`src/rtl/uart_pkg.sv`:
```
// rtl/uart_pkg.sv - shared UART constants and receiver state encoding
package uart_pkg;

  localparam int OVERSAMPLE_DEFAULT = 16;
  localparam int DATA_BITS_DEFAULT  = 8;

  typedef enum logic [2:0] {
    IDLE,
    START,
    DATA,
    STOP,
    BREAK
  } rx_state_t;

endpackage

```
`src/rtl/sync_2ff.sv`:
```
// rtl/sync_2ff.sv - two-flop synchronizer for asynchronous single-bit inputs
module sync_2ff #(
  parameter logic RESET_VAL = 1'b0
) (
  input  logic clk_in,
  input  logic rst_n_in,
  input  logic d,
  output logic q
);

  logic meta;

  always_ff @(posedge clk_in or negedge rst_n_in) begin
    if (!rst_n_in) begin
      meta <= RESET_VAL;
      q    <= RESET_VAL;
    end else begin
      meta <= d;
      q    <= meta;
    end
  end

endmodule

```
`src/rtl/uart_receiver.sv`:
```
// rtl/uart_receiver.sv - oversampling 8N1 UART receiver with start-bit qualification
module uart_receiver
  import uart_pkg::*;
#(
  parameter int OVERSAMPLE = OVERSAMPLE_DEFAULT,
  parameter int DATA_BITS  = DATA_BITS_DEFAULT
) (
  input  logic                 clk_in,
  input  logic                 rst_n_in,
  input  logic                 sample_tick,
  input  logic                 rx,
  output logic [DATA_BITS-1:0] data_out,
  output logic                 data_valid,
  output logic                 frame_err,
  output logic                 busy
);

  localparam int TW = $clog2(OVERSAMPLE);
  localparam int BW = $clog2(DATA_BITS + 1);

  localparam logic [TW-1:0] TICK_HALF = TW'(OVERSAMPLE / 2 - 1);
  localparam logic [TW-1:0] TICK_LAST = TW'(OVERSAMPLE - 1);
  localparam logic [BW-1:0] BIT_LAST  = BW'(DATA_BITS - 1);

  logic                 rx_s;
  rx_state_t            state_q, state_d;
  logic [TW-1:0]        tick_q, tick_d;
  logic [BW-1:0]        bit_q, bit_d;
  logic [DATA_BITS-1:0] shift_q, shift_d;
  logic [DATA_BITS-1:0] data_d;
  logic                 valid_d, ferr_d;

  sync_2ff #(.RESET_VAL(1'b1)) u_rx_sync (
    .clk_in   (clk_in),
    .rst_n_in (rst_n_in),
    .d        (rx),
    .q        (rx_s)
  );

  assign busy = (state_q != IDLE);

  always_ff @(posedge clk_in or negedge rst_n_in) begin
    if (!rst_n_in) begin
      state_q    <= IDLE;
      tick_q     <= '0;
      bit_q      <= '0;
      shift_q    <= '0;
      data_out   <= '0;
      data_valid <= 1'b0;
      frame_err  <= 1'b0;
    end else begin
      state_q    <= state_d;
      tick_q     <= tick_d;
      bit_q      <= bit_d;
      shift_q    <= shift_d;
      data_out   <= data_d;
      data_valid <= valid_d;
      frame_err  <= ferr_d;
    end
  end

  always_comb begin
    state_d = state_q;
    tick_d  = tick_q;
    bit_d   = bit_q;
    shift_d = shift_q;
    data_d  = data_out;
    valid_d = 1'b0;
    ferr_d  = 1'b0;

    if (sample_tick) begin
      case (state_q)
        IDLE: begin
          if (!rx_s) begin
            state_d = START;
            tick_d  = '0;
          end
        end

        // A start bit that is high again at its centre was only a glitch.
        START: begin
          if (tick_q == TICK_HALF) begin
            if (!rx_s) begin
              state_d = DATA;
              tick_d  = '0;
              bit_d   = '0;
            end else begin
              state_d = IDLE;
            end
          end else begin
            tick_d = tick_q + TW'(1);
          end
        end

        DATA: begin
          if (tick_q == TICK_LAST) begin
            shift_d = {rx_s, shift_q[DATA_BITS-1:1]};
            tick_d  = '0;
            bit_d   = bit_q + BW'(1);
            if (bit_q == BIT_LAST) begin
              state_d = STOP;
            end
          end else begin
            tick_d = tick_q + TW'(1);
          end
        end

        STOP: begin
          if (tick_q == TICK_LAST) begin
            tick_d = '0;
            if (rx_s) begin
              data_d  = shift_q;
              valid_d = 1'b1;
              state_d = IDLE;
            end else begin
              ferr_d  = 1'b1;
              state_d = BREAK;
            end
          end else begin
            tick_d = tick_q + TW'(1);
          end
        end

        // Hold here while the line stays low so a break is not read as 0x00 frames.
        BREAK: begin
          if (rx_s) begin
            state_d = IDLE;
          end
        end

        default: state_d = IDLE;
      endcase
    end
  end

endmodule

```
`config.mk`:
```
export PLATFORM = ihp-sg13g2
export DESIGN_NAME = uart_receiver
export DESIGN_NICKNAME = d
export VERILOG_FILES = /design/src/rtl/uart_pkg.sv /design/src/rtl/sync_2ff.sv /design/src/rtl/uart_receiver.sv
export SDC_FILE = /design/constraint.sdc
export NUM_CORES = 1
export LEC_CHECK = 0
export ABC_AREA = 1
export BUFFER_PORTS_ARGS = -buffer_cell sg13g2_buf_2
export CAP_MARGIN = 20
export CORE_UTILIZATION = 35
export CTS_BUF_LIST = sg13g2_buf_8
export DETAILED_ROUTE_END_ITERATION = 7
export PLACE_DENSITY = 0.59
export SYNTH_ARGS = -nofsm -noshare
export SYNTH_HDL_FRONTEND = slang
export SYNTH_HIERARCHICAL = 1
export SYNTH_SLANG_ARGS = --single-unit
```
`constraint.sdc`:
```
create_clock -name clk_in -period 2.23 [get_ports clk_in]
set_clock_uncertainty 0.2 [all_clocks]
set_input_delay 0.223 -clock clk_in [delete_from_list [all_inputs] [get_ports clk_in]]
set_output_delay 0.223 -clock clk_in [all_outputs]
set_load 0.02 [all_outputs]
```
`ihp-sg13g2_excerpts/config.mk`:
```
# Some lines of ihp-sg13g2/config.mk
# A value set with ?= is a default, which the design's own settings replace.
export DONT_USE_CELLS += \
sg13g2_lgcp_1 \
sg13g2_sighold \
sg13g2_slgcp_1 \
sg13g2_dfrbp_2
export IO_PLACER_V ?= Metal2
export IO_PLACER_H ?= Metal3
export CORE_MARGIN ?= 17.5
export PLACE_DENSITY ?= 0.65
export MIN_ROUTING_LAYER    ?= Metal2
export MAX_ROUTING_LAYER    ?= Metal5
```
`ihp-sg13g2_excerpts/tech.lef`:
```
# Some lines of ihp-sg13g2/lef/sg13g2_tech.lef
LAYER Metal1
  TYPE ROUTING ;
  DIRECTION HORIZONTAL ;
  PITCH 0.42 ;
  WIDTH 0.16 ;
END Metal1
LAYER Metal2
  TYPE ROUTING ;
  DIRECTION VERTICAL ;
  PITCH 0.48 ;
  WIDTH 0.20 ;
END Metal2
LAYER Metal3
  TYPE ROUTING ;
  DIRECTION HORIZONTAL ;
  PITCH 0.42 ;
  WIDTH 0.20 ;
END Metal3
LAYER Metal4
  TYPE ROUTING ;
  DIRECTION VERTICAL ;
  PITCH 0.48 ;
  WIDTH 0.20 ;
END Metal4
LAYER Metal5
  TYPE ROUTING ;
  DIRECTION HORIZONTAL ;
  PITCH 0.42 ;
  WIDTH 0.20 ;
END Metal5
# Some lines of ihp-sg13g2/lef/sg13g2_stdcell.lef
SITE CoreSite
  CLASS CORE ;
  SIZE 0.48 BY 3.78 ;
END CoreSite
```
`ihp-sg13g2_excerpts/setRC.tcl`:
```
# Some lines of ihp-sg13g2/setRC.tcl
# Resistance in kohm and capacitance in pF, per um of wire. Final timing uses extracted values instead.
set_layer_rc -layer Metal2 -resistance 2.53519E-03 -capacitance 1.69121E-04
set_layer_rc -layer Metal3 -resistance 1.54329E-03 -capacitance 1.82832E-04
set_layer_rc -layer Metal4 -resistance 6.31424E-04 -capacitance 1.66454E-04
set_layer_rc -layer Metal5 -resistance 6.84051E-04 -capacitance 8.57431E-05
set_wire_rc -signal -resistance 2.07259E-03 -capacitance 1.73072E-04
set_wire_rc -clock -resistance 2.48603E-03 -capacitance 1.44812E-04
```
`ihp-sg13g2_excerpts/cells.lib`:
```
/* Parts of the Liberty data used for synthesis and timing (excerpt, values as in the source).
   Cells: for some kinds of gate, the type with the most total area after synthesis of run 1. Some
   cells of the worst setup path after layout of run 1 are included. Delay tables are given for some
   arcs of that path, cut to the rows and columns near its slews and loads. Other cells, attributes
   and tables are omitted. */
/* ihp-sg13g2/lib/sg13g2_stdcell_typ_1p20V_25C.lib */
library (sg13g2_stdcell_typ_1p20V_25C) {
  delay_model : table_lookup;
  capacitive_load_unit (1,pf);
  leakage_power_unit : "1pW";
  time_unit : "1ns";
  voltage_unit : "1V";
  nom_temperature : 25;
  nom_voltage : 1.2;
  operating_conditions (sg13g2_stdcell_typ_1p20V_25C) {
    process : 1;
    temperature : 25;
    voltage : 1.2;
  }
  lu_table_template (TIMING_DELAY_7x7ds1) {
    variable_1 : input_net_transition;
    variable_2 : total_output_net_capacitance;
  }
  cell (sg13g2_buf_1) {
    area : 7.2576;
    pin (X) {
      direction : "output";
      function : "A";
      max_capacitance : 0.3;
      timing () {
        related_pin : "A";
        timing_sense : positive_unate;
        timing_type : combinational;
        cell_fall (TIMING_DELAY_7x7ds1) {
          index_1 ("0.0186, 0.0966, 0.174, 0.3294");
          index_2 ("0.0234, 0.039, 0.0648");
          values ( \
            "0.107891, 0.142774, 0.200168", \
            "0.142136, 0.177085, 0.234525", \
            "0.163464, 0.198522, 0.256115", \
            "0.194589, 0.229552, 0.287209" \
          );
        }
      }
    }
    pin (A) {
      direction : "input";
      capacitance : 0.00226339;
    }
  }
  cell (sg13g2_dfrbpq_1) {
    area : 48.9888;
    cell_leakage_power : 510.516;
    pin (Q) {
      direction : "output";
      function : "IQ";
      max_capacitance : 0.3;
      timing () {
        related_pin : "CLK";
        timing_sense : non_unate;
        timing_type : rising_edge;
        cell_rise (TIMING_DELAY_7x7ds1) {
          index_1 ("0.0186, 0.0966");
          index_2 ("0.001, 0.0234");
          values ( \
            "0.156312, 0.221556", \
            "0.193883, 0.259702" \
          );
        }
      }
    }
    pin (CLK) {
      direction : "input";
      capacitance : 0.00276968;
    }
    pin (D) {
      direction : "input";
      capacitance : 0.00141962;
    }
    pin (RESET_B) {
      direction : "input";
      capacitance : 0.00508666;
    }
    ff (IQ,IQN) {
      clear : "RESET_B'";
      clocked_on : "CLK";
      next_state : "D";
    }
  }
  cell (sg13g2_nand2_1) {
    area : 7.2576;
    cell_leakage_power : 81.2456;
    pin (Y) {
      direction : "output";
      function : "!(A*B)";
      max_capacitance : 0.3;
    }
    pin (A) {
      direction : "input";
      capacitance : 0.00288593;
    }
    pin (B) {
      direction : "input";
      capacitance : 0.00297812;
    }
  }
  cell (sg13g2_nand2_2) {
    area : 10.8864;
    pin (Y) {
      direction : "output";
      function : "!(A*B)";
      max_capacitance : 0.6;
      timing () {
        related_pin : "A";
        timing_sense : negative_unate;
        timing_type : combinational;
        cell_fall (TIMING_DELAY_7x7ds1) {
          index_1 ("0.0186, 0.0966, 0.174, 0.3294");
          index_2 ("0.001, 0.0468");
          values ( \
            "0.027759, 0.128487", \
            "0.0486642, 0.169885", \
            "0.0604594, 0.205843", \
            "0.0763355, 0.262417" \
          );
        }
      }
      timing () {
        related_pin : "B";
        timing_sense : negative_unate;
        timing_type : combinational;
        cell_fall (TIMING_DELAY_7x7ds1) {
          index_1 ("0.0186, 0.0966, 0.174");
          index_2 ("0.001, 0.0468, 0.078");
          values ( \
            "0.0335398, 0.133185, 0.199677", \
            "0.0573555, 0.170153, 0.237361", \
            "0.0707263, 0.201703, 0.271956" \
          );
        }
      }
    }
    pin (A) {
      direction : "input";
      capacitance : 0.00559162;
    }
    pin (B) {
      direction : "input";
      capacitance : 0.00571313;
    }
  }
  cell (sg13g2_nor2b_2) {
    area : 12.7008;
    pin (Y) {
      direction : "output";
      function : "!(A+!B_N)";
      max_capacitance : 0.6;
      timing () {
        related_pin : "A";
        timing_sense : negative_unate;
        timing_type : combinational;
        cell_rise (TIMING_DELAY_7x7ds1) {
          index_1 ("0.0186, 0.0966");
          index_2 ("0.001, 0.0468");
          values ( \
            "0.0307219, 0.166918", \
            "0.0513053, 0.202243" \
          );
        }
      }
    }
    pin (A) {
      direction : "input";
      capacitance : 0.00567165;
    }
    pin (B_N) {
      direction : "input";
      capacitance : 0.00268047;
    }
  }
  cell (sg13g2_o21ai_1) {
    area : 9.072;
    cell_leakage_power : 126.64;
    pin (Y) {
      direction : "output";
      function : "!((A1+A2)*B1)";
      max_capacitance : 0.3;
      timing () {
        related_pin : "A2";
        timing_sense : negative_unate;
        timing_type : combinational;
        cell_rise (TIMING_DELAY_7x7ds1) {
          index_1 ("0.0186, 0.0966, 0.174");
          index_2 ("0.001, 0.0234");
          values ( \
            "0.0584838, 0.216364", \
            "0.0878974, 0.251992", \
            "0.108542, 0.286795" \
          );
        }
      }
    }
    pin (A1) {
      direction : "input";
      capacitance : 0.00337155;
    }
    pin (A2) {
      direction : "input";
      capacitance : 0.0033406;
    }
    pin (B1) {
      direction : "input";
      capacitance : 0.00320963;
    }
  }
}
```
# The excerpt's cells in the synthesized netlist of run 1
# synth_cells_by_type
lib_cell,n,area_um2
dfrbpq_1,31,1518.7
nand2_1,39,283.0
o21ai_1,19,172.4
nand2_2,5,54.4
nor2b_2,2,25.4
types not in the excerpt (20),68,606.0
all cells,164,2659.9

# Cell delays on the worst setup path of the routed design of run 1
# With extracted wires. A load is pins plus wire; the timer also models wire resistance, so a delay can differ from the table's value at that load.
# layout_launch
path_kind,reg2reg
launch_clock_arrival_ns,0.1621
# layout_path_arcs
lib_cell,arc,edges,wire_delay_in_ns,input_slew_ns,output_load_pF,arc_delay_ns,t_out_ns
dfrbpq_1,CLK->Q,rise->rise,0.0000,0.0235,0.0219,0.2194,0.3816
nand2_2,B->Y,rise->fall,0.0004,0.0960,0.0092,0.0774,0.4593
nor2b_2,A->Y,fall->rise,0.0000,0.0491,0.0268,0.1185,0.5778
nand2_2,A->Y,rise->fall,0.0004,0.1271,0.0134,0.0886,0.6668
nor2_2,B->Y,fall->rise,0.0001,0.0665,0.0203,0.1094,0.7762
nand2_2,A->Y,rise->fall,0.0001,0.1039,0.0070,0.0660,0.8424
buf_1,A->X,fall->fall,0.0000,0.0470,0.0349,0.1459,0.9883
buf_1,A->X,fall->fall,0.0002,0.1133,0.0287,0.1585,1.1470
o21ai_1,A2->Y,fall->rise,0.0001,0.0951,0.0033,0.1041,1.2513
# layout_capture
t_arrival_ns,1.2513
required_time_ns,2.0632
slack_ns,0.8119

==> results by stage, run 1 <==
STA:
- The tightest hold path in the finished design has a slack of around 73 ps.
- The number of max-fanout violations in the final report came to 0.
- Setup repair after global routing left no endpoint under its margin.
- The routed design could run at a clock period as short as ~1400 ps.
- The total count of hold-check failures in the final report is 0.
- Headroom to the max-slew limit came out at slightly above 90%.
- The final count of pins violating max slew is 0.
- For the pin with the worst max-slew slack, the measured transition is roughly 220 ps.
- Adding up every negative setup slack in the final design gives 0 ps.
- The final critical path takes up a little under two thirds of the cycle.
- The maximum clock frequency is 0.705 GHz.
- Setup violations remaining at the end of the flow were counted as 0.

Finish:
- At the end of the flow, the number of nets in the layout was 200.
- The antenna cell count is 0.
- The core utilization of the finished layout is between 40% and 50%.
- Relative to the synthesized area, the layout overhead comes to 14.1%.
- Summing all non-filler instances in the final layout gives an area of 0.00303 mm².
- The fraction of final layout cells sized beyond drive strength 1 is roughly 18%.

Setup path:
- The setup path with the least slack is of type reg -> reg.
- The startpoint kind of the worst setup timing path is a flip-flop.
- The count of cells along the worst register-to-register path is 8.
- The critical path data required time is 2060 ps.
- The worst register-to-register path has a setup slack of 810 ps.
- The worst setup path is captured at a flip-flop.
- The endpoint identified for the worst register-to-register timing path is data_out[4].
- The startpoint identified for the worst register-to-register timing path is tick_q[0].
- Along the worst path, the maximum fanout reaches 8.
- The arrival time reported for the critical path endpoint is around 1300 ps.

Die:
- The initialized floorplan defines 22 standard-cell rows.
- For this design the top-level I/O count stands at 15.
- From left edge to right edge, the die measures 122 µm.
- The total area inside the core boundary comes to just over 0.007 mm².
- The die boundary height is between 100 and 150 µm.
- The area enclosed by the die boundary is roughly 0.015 mm².
- The initial utilization of the core area, before any placement, comes to a little under two fifths.
- The number of tap instances is 0.

Detailed routing:
- Using the TritonRoute via totals, the vias-per-cell ratio works out to around 5.6.
- The detailed router finished its first iteration with 26 violations.
- The total wire length after detailed routing is a little under 4000 µm.
- The iteration count of the initial detailed-routing pass is 4.
- In the detailed route, the total length drawn on Metal4 is around 60 µm.
- After detailed routing, the number of remaining DRC violations is 0.
- The number of routed nets with antenna violations is 0.
- The detailed router put a total of roughly 2300 µm of wire on Metal2.
- The number of vias in the routed layout is roughly 1100.
- The mean routed wirelength per cell is 20.1 µm.
- The Metal3 wire length is between 1500 and 2000 µm.

Synthesis:
- The instance count of the mapped netlist is 164.
- After synthesis the cells add up to between 0.002 and 0.003 mm².
- The fraction of the yosys area taken by sequential cells is approximately 57%.
- Counting flops and latches in the post-synthesis netlist gives 31.
- The Yosys step of the flow raised 4 warnings.
- The post-synth net total is approximately 170.
- After synthesis, the mean cell area works out to between 15 and 20 µm².
- Counting distinct cell types in the post-synthesis netlist gives 25.

Clocking:
- The sink count of the clock tree is 31.
- TritonCTS built the clock tree.
- The H-tree depth is 3.
- After clock tree synthesis, the clock-pin slew on the worst setup and hold paths is ~20 ps.
- The clock passes through at most 2 buffers.
- Once the clock tree was built, the resizer swapped 0 gates to a different size.
- Counting the buffers created by CTS gives 9.
- The buffer type at the clock tree root is sg13g2_buf_8.
- Clock latency on the worst-skew pair, taken at its later pin, is 160 ps.

GRT:
- The via count of the first global-routing pass is between 1000 and 1500.
- The aggregate global-route resource usage is 4.07%.
- The largest net degree at the start of global routing is 9.
- After global routing the overflow that remains totals 0.
- The global-route wire length before repair is 6550 µm.
- The initial antenna violation count is 0.

Placed design:
- Port buffering added 14 buffers.
- The cell area reported after detailed placement is 0.00278 mm².
- The congestion estimate from routability-driven global placement came to 0.454.
- The estimated wirelength of the detail-placed design is 3050 µm.

Pwr:
- VDD sags by at most 11.1 mV.
- Power spread over the standard cell area amounts to around 500 mW/mm².
- For this design the static power due to leakage is ~280 nW.

Run:
- The number of max-cap violations is 0.

Run status:
- The run finished with clean final reports.

Min path:
- The worst min-delay path category is in -> async.
## state kept, by name, summed over array words and instances, names as in the netlist
register / flops
state_q: 3
tick_q: 4
u_rx_sync/meta: 1
u_rx_sync/q: 1
data_out: 8
data_valid: 1
frame_err: 1
bit_q: 4
shift_q: 8
## worst max-delay path, cell delays in order (launching register included)
cell and delay [ps]:
sg13g2_dfrbpq_1 220, sg13g2_nand2_2 80, sg13g2_nor2b_2 120, sg13g2_nand2_2 90, sg13g2_nor2_2 110, sg13g2_nand2_2 70, sg13g2_buf_1 150, sg13g2_buf_1 160
sg13g2_o21ai_1 100
## power breakdown
group	total (mW)	internal (mW)	switching, mW
Sequential	0.857	0.818	0.0392
Clock	0.445	0.296	0.149
Combinational	0.216	0.0834	0.132
Total	1.52	1.20	0.320
## cell families (layout without fill, tap and decap cells)
family                    Yosys count  after routing  share of synthesized area (%)
buffers and inverters              25             56                           6.96
AOI/OAI and AO/OA                  26             26                           9.07
and+or+nand+nor                    79             79                           25.0
DFF                                31             31                           57.1
muxes                               1              1                          0.750
xor gates and xnor gates            2              2                           1.09
## worst max-delay path by stage
| stage | startpoint | endpoint | slack (ps) | cells past startpoint |
|---|---|---|---|---|
| 4_1_cts | tick_q[0] | data_out[4] | 810 | 8 |
| 3_5_place_dp | tick_q[0] | data_out[4] | 810 | 8 |
| 5_1_grt | tick_q[0] | data_out[4] | 680 | 8 |
| 3_3_place_gp | tick_q[0] | data_out[4] | 880 | 8 |
| 2_1_floorplan | tick_q[0] | data_out[3] | 1080 | 8 |
| 6_report | tick_q[0] | data_out[4] | 810 | 8 |
## Yosys cell counts, drive strengths merged
cell type,count,area [µm²]
nor2b,4,43.5
o21ai,19,172
a21o,1,12.7
nand2b,6,54.4
dfrbpq,31,1520
nand2,44,337
a22oi,1,10.8
mux2,1,20.0
nand3b,1,12.7
inv,22,123
nand3,8,72.6
or3,1,12.7
nor3,4,43.5
a21oi,5,45.4
and2,1,9.07
nand4,1,10.9
xnor2,2,29.0
nor2,9,68.9
buf,3,61.7
## layer usage
| layer | global-route usage [%] | vias up | share of wire (%) |
|---|---|---|---|
| Metal5 | 0 | - | 0 |
| Metal4 | 0 | 0 | 1.5 |
| Metal3 | 6.17 | 12 | 41 |
| Metal2 | 10.6 | 471 | 58 |
| Metal1 | - | 607 | - |
## per-stage QoR
stage | power [mW] | std cells | setup WS, ps
floorplan | 1.03 | 164 | 1080
global placement | 1.07 | 183 | 876
global route | 1.59 | 195 | 676
CTS | 1.53 | 195 | 813
finish | 1.52 | 195 | 812
detailed placement | 1.08 | 183 | 810
## layout by cell type (no fill, tap or decap)
cell / n
sg13g2_nor2_1: 8
sg13g2_nand2_2: 5
sg13g2_nor3_2: 1
sg13g2_o21ai_1: 19
sg13g2_inv_2: 2
sg13g2_nor2b_1: 2
sg13g2_nand4_1: 1
sg13g2_a22oi_1: 1
sg13g2_dlygate4sd3_1: 2
sg13g2_a21o_1: 1
sg13g2_nand3b_1: 1
sg13g2_nor2b_2: 2
sg13g2_nor2_2: 1
sg13g2_dfrbpq_1: 31
sg13g2_nand3_1: 8
sg13g2_nor3_1: 3
sg13g2_mux2_2: 1
sg13g2_buf_8: 9
sg13g2_inv_1: 21
sg13g2_buf_2: 14
sg13g2_a21oi_1: 5
sg13g2_nand2b_1: 6
sg13g2_buf_1: 8
sg13g2_and2_1: 1
sg13g2_nand2_1: 39
sg13g2_or3_1: 1
sg13g2_xnor2_1: 2
## timing repair
action,CTS,global route
setup buffers,0,0
hold buffers,2,0
endpoints found under the hold margin,2,0
setup endpoints to repair,0,0
## layout make-up
class | count | area [µm²]
multi-input cells | 108 | 956
fillers | 452 | 4190
clock inverters | 1 | 5.44
repair buffers | 24 | 218
flip-flops and latches | 31 | 1520
inverters | 22 | 123
clock buffers | 9 | 212
Note: power is estimated with default switching activity, not from simulation.
==> run 2, diff against run 1 <==
--- a/config.mk
+++ b/config.mk
@@ -5,7 +5,7 @@
 export SDC_FILE = /design/constraint.sdc
 export NUM_CORES = 1
 export LEC_CHECK = 0
-export ABC_AREA = 1
+export ABC_AREA = 0
 export BUFFER_PORTS_ARGS = -buffer_cell sg13g2_buf_2
 export CAP_MARGIN = 20
 export CORE_UTILIZATION = 35
==> constraint.sdc (replaced) <==
create_clock -name clk_in -period 1.5 [get_ports clk_in]
set_clock_uncertainty 0.2 [all_clocks]
set_input_delay 0.15 -clock clk_in [delete_from_list [all_inputs] [get_ports clk_in]]
set_output_delay 0.15 -clock clk_in [all_outputs]
set_load 0.02 [all_outputs]
==> results by stage, run 2 <==
Clocking:
- The sink count of the clock tree is 31.
- The maximum buffer depth of the clock tree is 2.
- At the later pin of the worst-skew pair, clock insertion delay measures roughly 170 ps.
- The TritonCTS buffer count is 9.
- The tree is rooted in a sg13g2_buf_8.
- The H-tree depth is 3.
- The CTS tree is done.
- The clock edge transition at the registers on the reported setup and hold paths is around 30 ps.

Synthesis:
- After technology mapping, the gate count stands at approximately 130.
- sg13g2_dfrbpq_1 takes more of the synthesized area than any other cell.
- The post-synth net total is around 130.
- The commonest cells after synthesis are 31 x sg13g2_dfrbpq_1, 16 x sg13g2_mux2_1, 12 x sg13g2_o21ai_1, 9 x sg13g2_a21oi_1, 7 x sg13g2_nor2b_1.
- By area the synthesized netlist is led by sg13g2_dfrbpq_1 59%, sg13g2_mux2_1 11%, sg13g2_o21ai_1 4.2%.
- After synthesis, the mean cell area works out to roughly 20 µm².
- The count of different cell masters after synthesis is 25.
- For this run, the leading register cell type out of synthesis is sg13g2_dfrbpq_1.
- The fraction of the yosys area taken by sequential cells is roughly three fifths.
- The area of the mapped netlist is about 0.0026 mm².
- The count of synthesis-stage warnings from yosys is 4.
- The leading cell type by number of instances after synthesis is sg13g2_dfrbpq_1.
- Synthesis inferred 31 register bits.
- The portion of synthesized cell area occupied by the leading cell type is 58.9%.

Placed design:
- The number of placed cells counting well taps is roughly 150.
- The estimated wirelength of the detail-placed design is between 3000 and 4000 µm.
- The number of I/O port buffers is 14.
- The weighted congestion reported at the end of routability-driven placement is 0.454.

Die:
- The die covers roughly 0.015 mm².
- The die boundary height is 121 µm.
- 15 I/O pins were placed.
- In this run the horizontal extent of the chip is ~120 µm.
- The starting utilization of the core area is between 30 and 40%.
- The region available for standard cell placement spans approximately 0.007 mm².
- The site row count is 22.
- The design received a total of 0 well taps at floorplan.

Run status:
- The run finished with clean final reports.

Setup path:
- The worst flop-to-flop path endpoint is tick_q[0].
- The worst setup path is captured at a flip-flop.
- For the worst setup path, the data arrival time is 1250 ps.
- The register-to-register path setup slack is ~96 ps.
- In this run the worst path has a maximum fanout of 8.
- The worst flop-to-flop path startpoint is state_q[0].
- At the worst endpoint, the required time is around 1400 ps.
- The startpoint kind of the worst setup timing path is a flip-flop.
- The count of cells along the worst register-to-register path is 6.
- The critical path class is reg -> reg.

GRT:
- After global routing the overflow that remains totals 0.
- The via count of the first global-routing pass is 1104.
- The first global-routing pass estimated between 6000 and 7000 µm of wire.
- Across every metal layer, demand over resource in global routing totals roughly 4.5%.
- The initial antenna violation count is 0.
- Entering global routing, the biggest net connects 9 pins.

STA:
- The measured slew at the worst slew-check pin is roughly 250 ps.
- The maximum clock frequency is just over 0.7 GHz.
- Headroom to the max-slew limit came out at between 80 and 90%.
- The final count of pins violating max slew came to 0.
- Final hold analysis gives a worst-case slack of between 15 and 20 ps.
- Setup violations remaining at the end of the flow were counted as 0.
- The number of max-fanout violations in the final report is 0.
- Setup repair after global routing left no endpoint under its margin.
- The clock period minus final worst setup slack is roughly 1400 ps.
- The setup TNS after final layout is 0 ps.
- The total count of hold-check failures in the final report is 0.
- After layout, the worst path uses 93.6% of the clock period.

Pwr:
- The portion of total power attributed to combinational logic is about 15%.
- The analysis attributes to cell leakage a power of roughly 270 nW.
- The analysis attributes to net switching a power of 0.530 mW.
- Sequential cells account for 56.8% of the total power.
- The relative contribution of the clock network to total power is about 28%.
- The worst-case IR drop observed on VDD is 4.27 mV.
- Of the total power, the share spent switching nets is between 20% and 30%.
- Internal power comes to ~1.9 mW.
- In this run the power density over the cells is 796 mW/mm².

Detailed routing:
- Before antenna repair, the detailed router went through 4 iterations.
- The number of design-rule violations left by the first detailed-router iteration is 53.
- Dividing the detail-routed wire length by the instance count gives between 20 and 30 µm.
- The total wire length after detailed routing is between 4000 and 5000 µm.
- The final route contains approximately 1000 vias.
- The number of routed nets with antenna violations is 0.
- The detail-routed via count per cell is about 6.2.
- The number of remaining DRC errors is 0.

Finish:
- Leaving out fill and tap cells, the most frequent cell in the layout is sg13g2_dfrbpq_1.
- The area growth from synthesis to layout is 17.7%.
- In the final layout, the share of cells above drive strength 1 is ~17%.
- The library cells used most frequently in the layout, excluding fill and tap cells, are 31 x sg13g2_dfrbpq_1, 16 x sg13g2_mux2_1, 16 x sg13g2_buf_2.
- The net count of the finished layout is 172.
- The largest registers in the layout are data_out x8, shift_q x8.
- For this run, the number of standard cells in the final layout without fillers is 167.
- 0 antenna diodes ended up in the layout.

Run:
- The number of max-cap violations is 0.

Min path:
- The worst min-delay path category is in -> async.
## run 2: power groups by stage
| stage | Clock [mW] | Combinational, mW | Sequential (mW) |
|---|---|---|---|
| 3_3_place_gp | 0 | 0.343 | 1.37 |
| 6_report | 0.672 | 0.373 | 1.37 |
| 3_5_place_dp | 0 | 0.364 | 1.38 |
| 2_1_floorplan | 0 | 0.267 | 1.35 |
| 4_1_cts | 0.685 | 0.368 | 1.37 |
| 5_1_grt | 0.722 | 0.415 | 1.39 |
## run 2: logic make-up after synthesis
| logic type | count (synthesis) | share of synthesized area, % |
|---|---|---|
| buffers and inverters | 13 | 3.94 |
| xor gates and xnor gates | 1 | 0.563 |
| and+or+nand+nor | 41 | 15.1 |
| DFF | 31 | 58.9 |
| AOI/OAI and AO/OA | 27 | 10.3 |
| muxes | 16 | 11.3 |
## run 2: metal layers
layer   global-route usage (%)  routed length (µm)  share of wire (%)
Metal4                       0                  70                1.7
Metal5                       0                   0                  0
Metal3                    6.74                1800                 43
Metal2                    11.9                2310                 55
## run 2: repair_timing
| item | 4_1_cts | 5_1_grt |
|---|---|---|
| endpoints found under the hold margin | 2 | 0 |
| setup buffers | 0 | 1 |
| endpoints found under the setup margin | 0 | 1 |
| hold buffers | 2 | 0 |
| gates resized for setup | 0 | 0 |
## run 2: worst max-delay path by stage
stage / from / end / slack, ps / depth (start not counted)
after global placement: tick_q[3] / shift_q[7] / 180 / 5
after floorplan: tick_q[3] / shift_q[7] / 190 / 4
after CTS: tick_q[3] / shift_q[6] / 110 / 5
after global routing: state_q[0] / tick_q[0] / 20 / 6
after detailed placement: state_q[0] / tick_q[1] / 110 / 4
final: state_q[0] / tick_q[0] / 100 / 6
## run 2: stage by stage
step	setup WS (ps)	cell area, µm²	utilization [%]	power [mW]
finish	95.9	3040	42.7	2.42
global route	20.3	3040	42.7	2.53
CTS	109	3030	42.6	2.42
detailed placement	106	2780	39.1	1.74
global placement	181	2780	39.1	1.72
floorplan	188	2580	-	1.62
## run 2: layout make-up
| type | instances | area, µm² |
|---|---|---|
| fillers | 433 | 4070 |
| flip-flops and latches | 31 | 1520 |
| multi-input cells | 85 | 960 |
| clock buffers | 9 | 212 |
| repair buffers | 33 | 294 |
| inverters | 8 | 47.2 |
| clock inverters | 1 | 5.44 |
## run 2: critical path: stages, from the launching register on
cell,delay [ps]
sg13g2_dfrbpq_1,250
sg13g2_buf_1,190
sg13g2_nor2b_1,220
sg13g2_nand4_1,140
sg13g2_buf_2,110
sg13g2_o21ai_1,40
sg13g2_a21o_1,120
